===== src/rtl/attribute_x2f_converter_if.sv =====
// AXI-stream fragment bus for the fixed->float attribute converter.
// COLOR_WIDTH is SUB_PIXEL_WIDTH on the input side and 32 (float) on the output side.
interface attribute_x2f_converter_if #(
   parameter int INDEX_WIDTH      = 32,
   parameter int SCREEN_POS_WIDTH = 11,
   parameter int COLOR_WIDTH      = 8
);
   logic                        tvalid;
   logic                        tready;
   logic                        tlast;
   logic [SCREEN_POS_WIDTH-1:0] tspx;
   logic [SCREEN_POS_WIDTH-1:0] tspy;
   logic [INDEX_WIDTH-1:0]      tindex;
   logic [31:0]                 tdepth_z;
   logic [31:0]                 ttexture0_s;
   logic [31:0]                 ttexture0_t;
   logic [COLOR_WIDTH-1:0]      tcolor_r;
   logic [COLOR_WIDTH-1:0]      tcolor_g;
   logic [COLOR_WIDTH-1:0]      tcolor_b;
   logic [COLOR_WIDTH-1:0]      tcolor_a;

   modport master (
      output tvalid, tlast, tspx, tspy, tindex, tdepth_z, ttexture0_s, ttexture0_t,
             tcolor_r, tcolor_g, tcolor_b, tcolor_a,
      input  tready
   );

   modport slave (
      input  tvalid, tlast, tspx, tspy, tindex, tdepth_z, ttexture0_s, ttexture0_t,
             tcolor_r, tcolor_g, tcolor_b, tcolor_a,
      output tready
   );
endinterface


===== src/rtl/attribute_x2f_converter.sv =====
// Fixed-point fragment attributes -> IEEE-754 singles, 3-stage LZC/normalize/pack pipeline.
// Define ATTRIB_X2F_ROUND_EN for round-to-nearest-even; otherwise the mantissa is truncated.
module attribute_x2f_lane #(
   parameter int FRAC     = 16,
   parameter bit SIGNED   = 1'b0,
   parameter bit IS_COLOR = 1'b0,
   parameter int COLOR_W  = 8
) (
   input  logic        clk,
   input  logic        reset,
   input  logic        ce,
   input  logic [31:0] v,
   output logic [31:0] f
);
   localparam logic [31:0] ONES  = (32'd1 << COLOR_W) - 32'd1;
   localparam logic [7:0]  EBASE = 8'(158 - FRAC);

   function automatic logic [5:0] lzc(input logic [31:0] x);
      lzc = 6'd32;
      for (int i = 0; i < 32; i++)
         if (x[i]) lzc = 6'(31 - i);
   endfunction

   logic        sign_n;
   logic [31:0] mag_n;
   logic        s1_sign, s1_one;
   logic [31:0] s1_mag;
   logic [5:0]  s1_lz;
   logic [7:0]  exp_n, exp_r;
   logic [22:0] mant_n;
   logic        s2_sign, s2_one, s2_zero;
   logic [7:0]  s2_exp;
   logic [22:0] s2_mant;

   // 32-bit negate of 0x80000000 yields 0x80000000, read unsigned as 2^31
   always_comb begin
      sign_n = SIGNED ? v[31] : 1'b0;
      mag_n  = sign_n ? (~v + 32'd1) : v;
   end

   always_ff @(posedge clk) begin
      if (reset) begin
         s1_sign <= 1'b0;
         s1_one  <= 1'b0;
         s1_mag  <= '0;
         s1_lz   <= '0;
      end else if (ce) begin
         s1_sign <= sign_n;
         s1_one  <= IS_COLOR && (v == ONES);
         s1_mag  <= mag_n;
         s1_lz   <= lzc(mag_n);
      end
   end

`ifdef ATTRIB_X2F_ROUND_EN
   logic [31:0] norm;
   logic        rnd;
   logic [23:0] mant_sum;

   always_comb begin
      norm     = s1_mag << s1_lz;
      exp_n    = EBASE - {2'b00, s1_lz};
      rnd      = norm[7] & ((|norm[6:0]) | norm[8]);
      mant_sum = {1'b0, norm[30:8]} + {23'd0, rnd};
      mant_n   = mant_sum[22:0];
      exp_r    = exp_n + {7'd0, mant_sum[23]};
   end
`else
   logic [31:8] norm;

   always_comb begin
      norm   = 24'((s1_mag << s1_lz) >> 8);
      exp_n  = EBASE - {2'b00, s1_lz};
      mant_n = norm[30:8];
      exp_r  = exp_n;
   end
`endif

   // norm[31] is set exactly when the magnitude is non-zero
   always_ff @(posedge clk) begin
      if (reset) begin
         s2_sign <= 1'b0;
         s2_one  <= 1'b0;
         s2_zero <= 1'b0;
         s2_exp  <= '0;
         s2_mant <= '0;
      end else if (ce) begin
         s2_sign <= s1_sign;
         s2_one  <= s1_one;
         s2_zero <= !norm[31];
         s2_exp  <= exp_r;
         s2_mant <= mant_n;
      end
   end

   always_ff @(posedge clk) begin
      if (reset)
         f <= '0;
      else if (ce)
         f <= s2_zero ? 32'h0000_0000 :
              s2_one  ? 32'h3F80_0000 : {s2_sign, s2_exp, s2_mant};
   end
endmodule

module attribute_x2f_converter #(
   parameter int INDEX_WIDTH      = 32,
   parameter int SCREEN_POS_WIDTH = 11,
   parameter int SUB_PIXEL_WIDTH  = 8,
   parameter int DEPTH_WIDTH      = 16,
   parameter int TEX_FRAC_BITS    = 15
) (
   input logic aclk,
   input logic reset,
   attribute_x2f_converter_if.slave  s_xtf,
   attribute_x2f_converter_if.master m_xtf
);
   localparam int NUM_LANES = 7;
   localparam int STAGES    = 3;

   typedef struct packed {
      logic                        tlast;
      logic [SCREEN_POS_WIDTH-1:0] spx;
      logic [SCREEN_POS_WIDTH-1:0] spy;
      logic [INDEX_WIDTH-1:0]      index;
   } sb_t;

   logic                            ce;
   logic [STAGES:1]                 vld_pipe;
   sb_t                             sb_in;
   sb_t [STAGES:1]                  sb_pipe;
   logic [NUM_LANES-1:0][31:0]      lane_in, lane_out;

   // Stalls only when the output holds a fragment nobody takes; bubbles are kept
   assign ce           = !vld_pipe[STAGES] | m_xtf.tready;
   assign s_xtf.tready = ce & !reset;

   always_comb begin
      sb_in       = '{tlast: s_xtf.tlast, spx: s_xtf.tspx, spy: s_xtf.tspy, index: s_xtf.tindex};
      lane_in[0]  = s_xtf.tdepth_z;
      lane_in[1]  = s_xtf.ttexture0_s;
      lane_in[2]  = s_xtf.ttexture0_t;
      lane_in[3]  = 32'(s_xtf.tcolor_r);
      lane_in[4]  = 32'(s_xtf.tcolor_g);
      lane_in[5]  = 32'(s_xtf.tcolor_b);
      lane_in[6]  = 32'(s_xtf.tcolor_a);
   end

   always_ff @(posedge aclk) begin
      if (reset) begin
         vld_pipe <= '0;
         sb_pipe  <= '0;
      end else if (ce) begin
         vld_pipe <= {vld_pipe[STAGES-1:1], s_xtf.tvalid};
         sb_pipe  <= {sb_pipe[STAGES-1:1], sb_in};
      end
   end

   // lane 0: depth, 1-2: texture S/T (signed), 3-6: RGBA
   for (genvar i = 0; i < NUM_LANES; i++) begin : g_lane
      attribute_x2f_lane #(
         .FRAC     (i == 0 ? DEPTH_WIDTH : (i < 3 ? TEX_FRAC_BITS : SUB_PIXEL_WIDTH)),
         .SIGNED   (i == 1 || i == 2),
         .IS_COLOR (i >= 3),
         .COLOR_W  (SUB_PIXEL_WIDTH)
      ) u_lane (
         .clk   (aclk),
         .reset (reset),
         .ce    (ce),
         .v     (lane_in[i]),
         .f     (lane_out[i])
      );
   end

   assign m_xtf.tvalid      = vld_pipe[STAGES];
   assign m_xtf.tlast       = sb_pipe[STAGES].tlast;
   assign m_xtf.tspx        = sb_pipe[STAGES].spx;
   assign m_xtf.tspy        = sb_pipe[STAGES].spy;
   assign m_xtf.tindex      = sb_pipe[STAGES].index;
   assign m_xtf.tdepth_z    = lane_out[0];
   assign m_xtf.ttexture0_s = lane_out[1];
   assign m_xtf.ttexture0_t = lane_out[2];
   assign m_xtf.tcolor_r    = lane_out[3];
   assign m_xtf.tcolor_g    = lane_out[4];
   assign m_xtf.tcolor_b    = lane_out[5];
   assign m_xtf.tcolor_a    = lane_out[6];
endmodule


===== src/flat_wrapper.sv =====
// flat-port wrapper written by rule: the top's interface ports become plain ports
module attribute_x2f_converter_flat 
#(
   parameter int INDEX_WIDTH      = 32,
   parameter int SCREEN_POS_WIDTH = 11,
   parameter int SUB_PIXEL_WIDTH  = 8,
   parameter int DEPTH_WIDTH      = 16,
   parameter int TEX_FRAC_BITS    = 15
)
  (aclk, reset, s_xtf_tvalid, s_xtf_tlast, s_xtf_tspx, s_xtf_tspy, s_xtf_tindex, s_xtf_tdepth_z, s_xtf_ttexture0_s, s_xtf_ttexture0_t, s_xtf_tcolor_r, s_xtf_tcolor_g, s_xtf_tcolor_b, s_xtf_tcolor_a, s_xtf_tready, m_xtf_tvalid, m_xtf_tlast, m_xtf_tspx, m_xtf_tspy, m_xtf_tindex, m_xtf_tdepth_z, m_xtf_ttexture0_s, m_xtf_ttexture0_t, m_xtf_tcolor_r, m_xtf_tcolor_g, m_xtf_tcolor_b, m_xtf_tcolor_a, m_xtf_tready);
  attribute_x2f_converter_if #(.INDEX_WIDTH(INDEX_WIDTH), .SCREEN_POS_WIDTH(SCREEN_POS_WIDTH), .COLOR_WIDTH(8)) s_xtf_i ();
  attribute_x2f_converter_if #(.INDEX_WIDTH(INDEX_WIDTH), .SCREEN_POS_WIDTH(SCREEN_POS_WIDTH), .COLOR_WIDTH(32)) m_xtf_i ();
  input logic aclk;
  input logic reset;
  input wire logic [$bits(s_xtf_i.tvalid)-1:0] s_xtf_tvalid;
  input wire logic [$bits(s_xtf_i.tlast)-1:0] s_xtf_tlast;
  input wire logic [$bits(s_xtf_i.tspx)-1:0] s_xtf_tspx;
  input wire logic [$bits(s_xtf_i.tspy)-1:0] s_xtf_tspy;
  input wire logic [$bits(s_xtf_i.tindex)-1:0] s_xtf_tindex;
  input wire logic [$bits(s_xtf_i.tdepth_z)-1:0] s_xtf_tdepth_z;
  input wire logic [$bits(s_xtf_i.ttexture0_s)-1:0] s_xtf_ttexture0_s;
  input wire logic [$bits(s_xtf_i.ttexture0_t)-1:0] s_xtf_ttexture0_t;
  input wire logic [$bits(s_xtf_i.tcolor_r)-1:0] s_xtf_tcolor_r;
  input wire logic [$bits(s_xtf_i.tcolor_g)-1:0] s_xtf_tcolor_g;
  input wire logic [$bits(s_xtf_i.tcolor_b)-1:0] s_xtf_tcolor_b;
  input wire logic [$bits(s_xtf_i.tcolor_a)-1:0] s_xtf_tcolor_a;
  output wire logic [$bits(s_xtf_i.tready)-1:0] s_xtf_tready;
  output wire logic [$bits(m_xtf_i.tvalid)-1:0] m_xtf_tvalid;
  output wire logic [$bits(m_xtf_i.tlast)-1:0] m_xtf_tlast;
  output wire logic [$bits(m_xtf_i.tspx)-1:0] m_xtf_tspx;
  output wire logic [$bits(m_xtf_i.tspy)-1:0] m_xtf_tspy;
  output wire logic [$bits(m_xtf_i.tindex)-1:0] m_xtf_tindex;
  output wire logic [$bits(m_xtf_i.tdepth_z)-1:0] m_xtf_tdepth_z;
  output wire logic [$bits(m_xtf_i.ttexture0_s)-1:0] m_xtf_ttexture0_s;
  output wire logic [$bits(m_xtf_i.ttexture0_t)-1:0] m_xtf_ttexture0_t;
  output wire logic [$bits(m_xtf_i.tcolor_r)-1:0] m_xtf_tcolor_r;
  output wire logic [$bits(m_xtf_i.tcolor_g)-1:0] m_xtf_tcolor_g;
  output wire logic [$bits(m_xtf_i.tcolor_b)-1:0] m_xtf_tcolor_b;
  output wire logic [$bits(m_xtf_i.tcolor_a)-1:0] m_xtf_tcolor_a;
  input wire logic [$bits(m_xtf_i.tready)-1:0] m_xtf_tready;
  assign s_xtf_i.tvalid = s_xtf_tvalid;
  assign s_xtf_i.tlast = s_xtf_tlast;
  assign s_xtf_i.tspx = s_xtf_tspx;
  assign s_xtf_i.tspy = s_xtf_tspy;
  assign s_xtf_i.tindex = s_xtf_tindex;
  assign s_xtf_i.tdepth_z = s_xtf_tdepth_z;
  assign s_xtf_i.ttexture0_s = s_xtf_ttexture0_s;
  assign s_xtf_i.ttexture0_t = s_xtf_ttexture0_t;
  assign s_xtf_i.tcolor_r = s_xtf_tcolor_r;
  assign s_xtf_i.tcolor_g = s_xtf_tcolor_g;
  assign s_xtf_i.tcolor_b = s_xtf_tcolor_b;
  assign s_xtf_i.tcolor_a = s_xtf_tcolor_a;
  assign s_xtf_tready = s_xtf_i.tready;
  assign m_xtf_tvalid = m_xtf_i.tvalid;
  assign m_xtf_tlast = m_xtf_i.tlast;
  assign m_xtf_tspx = m_xtf_i.tspx;
  assign m_xtf_tspy = m_xtf_i.tspy;
  assign m_xtf_tindex = m_xtf_i.tindex;
  assign m_xtf_tdepth_z = m_xtf_i.tdepth_z;
  assign m_xtf_ttexture0_s = m_xtf_i.ttexture0_s;
  assign m_xtf_ttexture0_t = m_xtf_i.ttexture0_t;
  assign m_xtf_tcolor_r = m_xtf_i.tcolor_r;
  assign m_xtf_tcolor_g = m_xtf_i.tcolor_g;
  assign m_xtf_tcolor_b = m_xtf_i.tcolor_b;
  assign m_xtf_tcolor_a = m_xtf_i.tcolor_a;
  assign m_xtf_i.tready = m_xtf_tready;
  attribute_x2f_converter #(.INDEX_WIDTH(INDEX_WIDTH), .SCREEN_POS_WIDTH(SCREEN_POS_WIDTH), .SUB_PIXEL_WIDTH(SUB_PIXEL_WIDTH), .DEPTH_WIDTH(DEPTH_WIDTH), .TEX_FRAC_BITS(TEX_FRAC_BITS)) u_core (.aclk(aclk), .reset(reset), .s_xtf(s_xtf_i), .m_xtf(m_xtf_i));
endmodule

===== config.mk =====
export PLATFORM = ihp-sg13g2
export DESIGN_NAME = attribute_x2f_converter_flat
export DESIGN_NICKNAME = d
export VERILOG_FILES = /design/src/rtl/attribute_x2f_converter_if.sv /design/src/rtl/attribute_x2f_converter.sv /design/src/flat_wrapper.sv
export SDC_FILE = /design/constraint.sdc
export NUM_CORES = 2
export LEC_CHECK = 0
export ABC_AREA = 1
export BUFFER_PORTS_ARGS = -buffer_cell sg13g2_buf_2
export CAP_MARGIN = 20
export CORE_ASPECT_RATIO = 1.75
export CORE_MARGIN = 24
export CORE_UTILIZATION = 46
export CTS_CLUSTER_SIZE = 8
export DETAILED_ROUTE_END_ITERATION = 7
export PLACE_DENSITY_LB_ADDON = 0.12
export SYNTH_ARGS = -nofsm -noshare
export SYNTH_HDL_FRONTEND = slang
export SYNTH_SLANG_ARGS = --single-unit

===== constraint.sdc =====
create_clock -name aclk -period 3.1 [get_ports aclk]
set_input_delay 0.465 -clock aclk [delete_from_list [all_inputs] [get_ports aclk]]
set_output_delay 0.465 -clock aclk [all_outputs]
set_load 0.005 [all_outputs]

==> summary.md <==
| Metric | Value |
|---|---|
| Crit path DAT | `2970 ps` |
| Die Wd | `336 um` |
| Fmax | `365 MHz` |
| Class of the worst hold path | `in2reg` |
| Initial antenna violation count | `0` |
| Worst skew pair latency | `370 ps` |
| Violated checks | `max-fanout violations` |
| Peak VDD IR | `0.0174 V` |
| Gp weighted congestion | `0.578` |
| Number of top-level pins | `468` |
| Final setup margin | `359 ps` |
| CTS Buf Count | `107` |
| Yosys warnings | `1` |
| Die ar. | `185000 sq um` |
| Layout Area Growth over Synthesis | `21.7%` |
| Final min period | `2740 ps` |
| Setup crit start kind | `primary input` |
| TAP cells | `0` |
| H-Tree Depth | `4` |
| Top cells by instance count after synthesis | `870 x o21ai_1, 852 x nand2_1, 717 x dfrbpq_1, 493 x inv_1, 403 x buf_1` |
| Via-to-Cell Ratio | `5.48` |
| Ratio of cells with drive above 1 in the final layout | `10.1%` |
| Status | `finished with violations` |
| CTS tree | `built` |
| Gates resized, CTS repair | `0` |
| Core ar. | `143000 sq um` |
| Sequential cell area | `35100 sq um` |
| Power Total | `0.0233 W` |
| WL/cell | `26.3 um` |
| Avg Inst Size Synth | `14.7 sq um` |
| Cell Area, Synth | `66600 sq um` |
| Buffers added on ports | `426` |
| ANT cells | `0` |
| Critical path class | `in2reg` |
| Initial core utilization | `46.4%` |
| Max-slew headroom | `73.2%` |
| Synth area leaders | `dfrbpq_1 53%, o21ai_1 12%, nand2_1 9.3%` |
| Post-synthesis instance total | `4538` |
| Die Y | `551 um` |
| Initial DRC Count | `1891` |
| Drt pass-1 iters | `5` |
| Dpl cell area | `75900 sq um` |
| Number of fill cells | `8148` |
| Post-CTS Setup Inserts | `0` |
| Yosys reg bits | `717` |
| Clock transition at path regs | `20 ps` |
| Hpwl dp | `126000 um` |
| Via count of the first global-routing pass | `31676` |
| Max_cap viols | `0` |
| Footprint of the multi-input gates | `25700 sq um` |
| Worst-Margin Slew | `673 ps` |
| Final setup TNS | `0 ps` |
| Pin count of the biggest net entering global routing | `17` |
| Worst Skew | `23.6 ps` |
| Seq/Total Area, Yosys | `52.8%` |
| RSZ-0062 raised after global routing | `no` |
| Fin nets | `6008` |
| Global-route wire length before repair | `228000 um` |
| Worst Path Required | `3330 ps` |
| Final Routed Wirelength | `153000 um` |
| Pins over their fanout limit | `1` |
| CTS Buffer Depth | `3` |
| Leak pwr | `4270 nW` |
| Hold slack | `263 ps` |
| Critical Path Sink Type | `flop` |
| Hold-fix buffer count after cts | `0` |
| Clk sinks | `717` |
| Most used DFF post-synth | `dfrbpq_1` |
| Fin. max-slew vios | `0` |
| Grt ovf | `0` |
| Dpl ws | `-7.77 ps` |
| Maximum fanout along the worst path | `4` |
| Final hold viol count | `0` |
| Setup-failing EPs final | `0` |
| Vias | `31924` |
| Power density over the cells | `287 nW/um^2` |
| Row cnt | `132` |
| Antenna-violating nets left | `0` |
| Most numerous cell in the Yosys netlist | `o21ai_1` |
| Synth top area share | `52.8%` |
| GRT Util Overall | `10.6%` |
| Fin area | `81000 sq um` |
| Netlist cell types | `34` |
| Clk root buf | `buf_16` |
| Period utilisation layout | `88.4%` |
| # DRC | `0` |
| Area leader, netlist | `dfrbpq_1` |
-- layer usage --
metal | up-vias | global-route usage (%) | wire [um]
Metal1 | 17128 | - | -
Metal2 | 14018 | 27.1 | 81300
Metal3 | 778 | 16.2 | 65400
Metal4 | 0 | 0.226 | 6260
Metal5 | - | 0 | 0
-- cell usage in the layout (no fill, tap or decap) --
cell,synthesis,routed
a21o_1,41,41
a21oi_1,208,208
a221oi_1,10,10
a22oi_1,107,107
and2_1,22,22
and3_1,5,5
buf_1,403,382
buf_16,0,113
buf_2,3,446
buf_4,5,1
buf_8,2,3
dfrbpq_1,717,717
inv_1,493,493
mux2_1,30,30
nand2_1,852,852
nand2_2,4,4
nand2b_1,162,162
nand2b_2,1,1
nand3_1,196,196
nand3b_1,9,9
nand4_1,20,20
nor2_1,216,216
nor2_2,8,8
nor2b_1,15,15
nor2b_2,1,1
nor3_1,53,53
nor3_2,8,8
nor4_1,13,13
o21ai_1,870,870
or2_1,2,2
or4_2,1,1
tiehi,1,717
tielo,1,41
xnor2_1,42,42
xor2_1,17,17
-- state kept, by name (all words and copies together), names as in the netlist, 3 cells and up --
signal,flops
u_core.g_lane.u_lane.f,183
u_core.g_lane.u_lane.s1_mag,128
u_core.g_lane.u_lane.s2_mant,125
u_core.sb_pipe,110
u_core.g_lane.u_lane.s2_exp,56
u_core.g_lane.u_lane.s1_lz,38
u_core.m_xtf.tindex,32
u_core.m_xtf.tspx,11
u_core.m_xtf.tspy,11
u_core.g_lane.u_lane.s2_zero,7
u_core.g_lane.u_lane.s1_one,4
u_core.g_lane.u_lane.s2_one,4
u_core.vld_pipe,3
-- final timing paths --
check,depth (start not counted),slack [ps],to,start
min reg2reg,2,280,u_core.m_xtf.tindex[0],u_core.m_xtf.tindex[0]
min,3,260,u_core.sb_pipe[48],s_xtf_tspx[5]
max,20,360,u_core.g_lane[1].u_lane.s1_lz[3],s_xtf_ttexture0_s[0]
max reg2reg,8,840,u_core.sb_pipe[16],u_core.vld_pipe[3]
-- cell type report --
class	instances	share of cell area, %
Tie cell	758	6.79
Clock buffer	114	6.36
Timing Repair Buffer	831	8.49
Inverter	493	3.31
Multi-Input combinational cell	2913	31.7
Sequential cell	717	43.4
-- per-stage QoR --
step	util, %	cells
3_3_place_gp	52.9	5712
4_1_cts	56.5	5826
3_5_place_dp	52.9	5712
5_1_grt	56.5	5826
2_1_floorplan	-	5294
6_report	56.5	5826
-- cell families after synthesis --
| logic type | synth area share [%] |
|---|---|
| simple gates | 19.0 |
| compound gates | 17.4 |
| buf+inv | 8.64 |
| flops | 52.8 |
| xor+xnor | 1.29 |
| mux | 0.818 |
| other cells | 0.0218 |
-- where the power goes --
group | internal, W | switching, W
logic | 0.000678 | 0.00120
registers | 0.0131 | 0.000189
clock network | 0.00531 | 0.00277
total | 0.0191 | 0.00416
-- critical path, stage by stage --
cell     delay [ps]
buf_2            80
nor2_2           90
nand3_1         130
nor3_2          130
nand2_2          80
nor2_2           70
nand4_1         150
nor2_2          110
nand4_1         150
nor3_2          140
nand4_1         190
nor3_2          170
nand4_1         220
nor3_2          150
nor2_1           70
xnor2_1         170
nand3_1         160
a21oi_1         100
nand3_1         110
nand2_2          40
(Power assumes the default switching activity.)
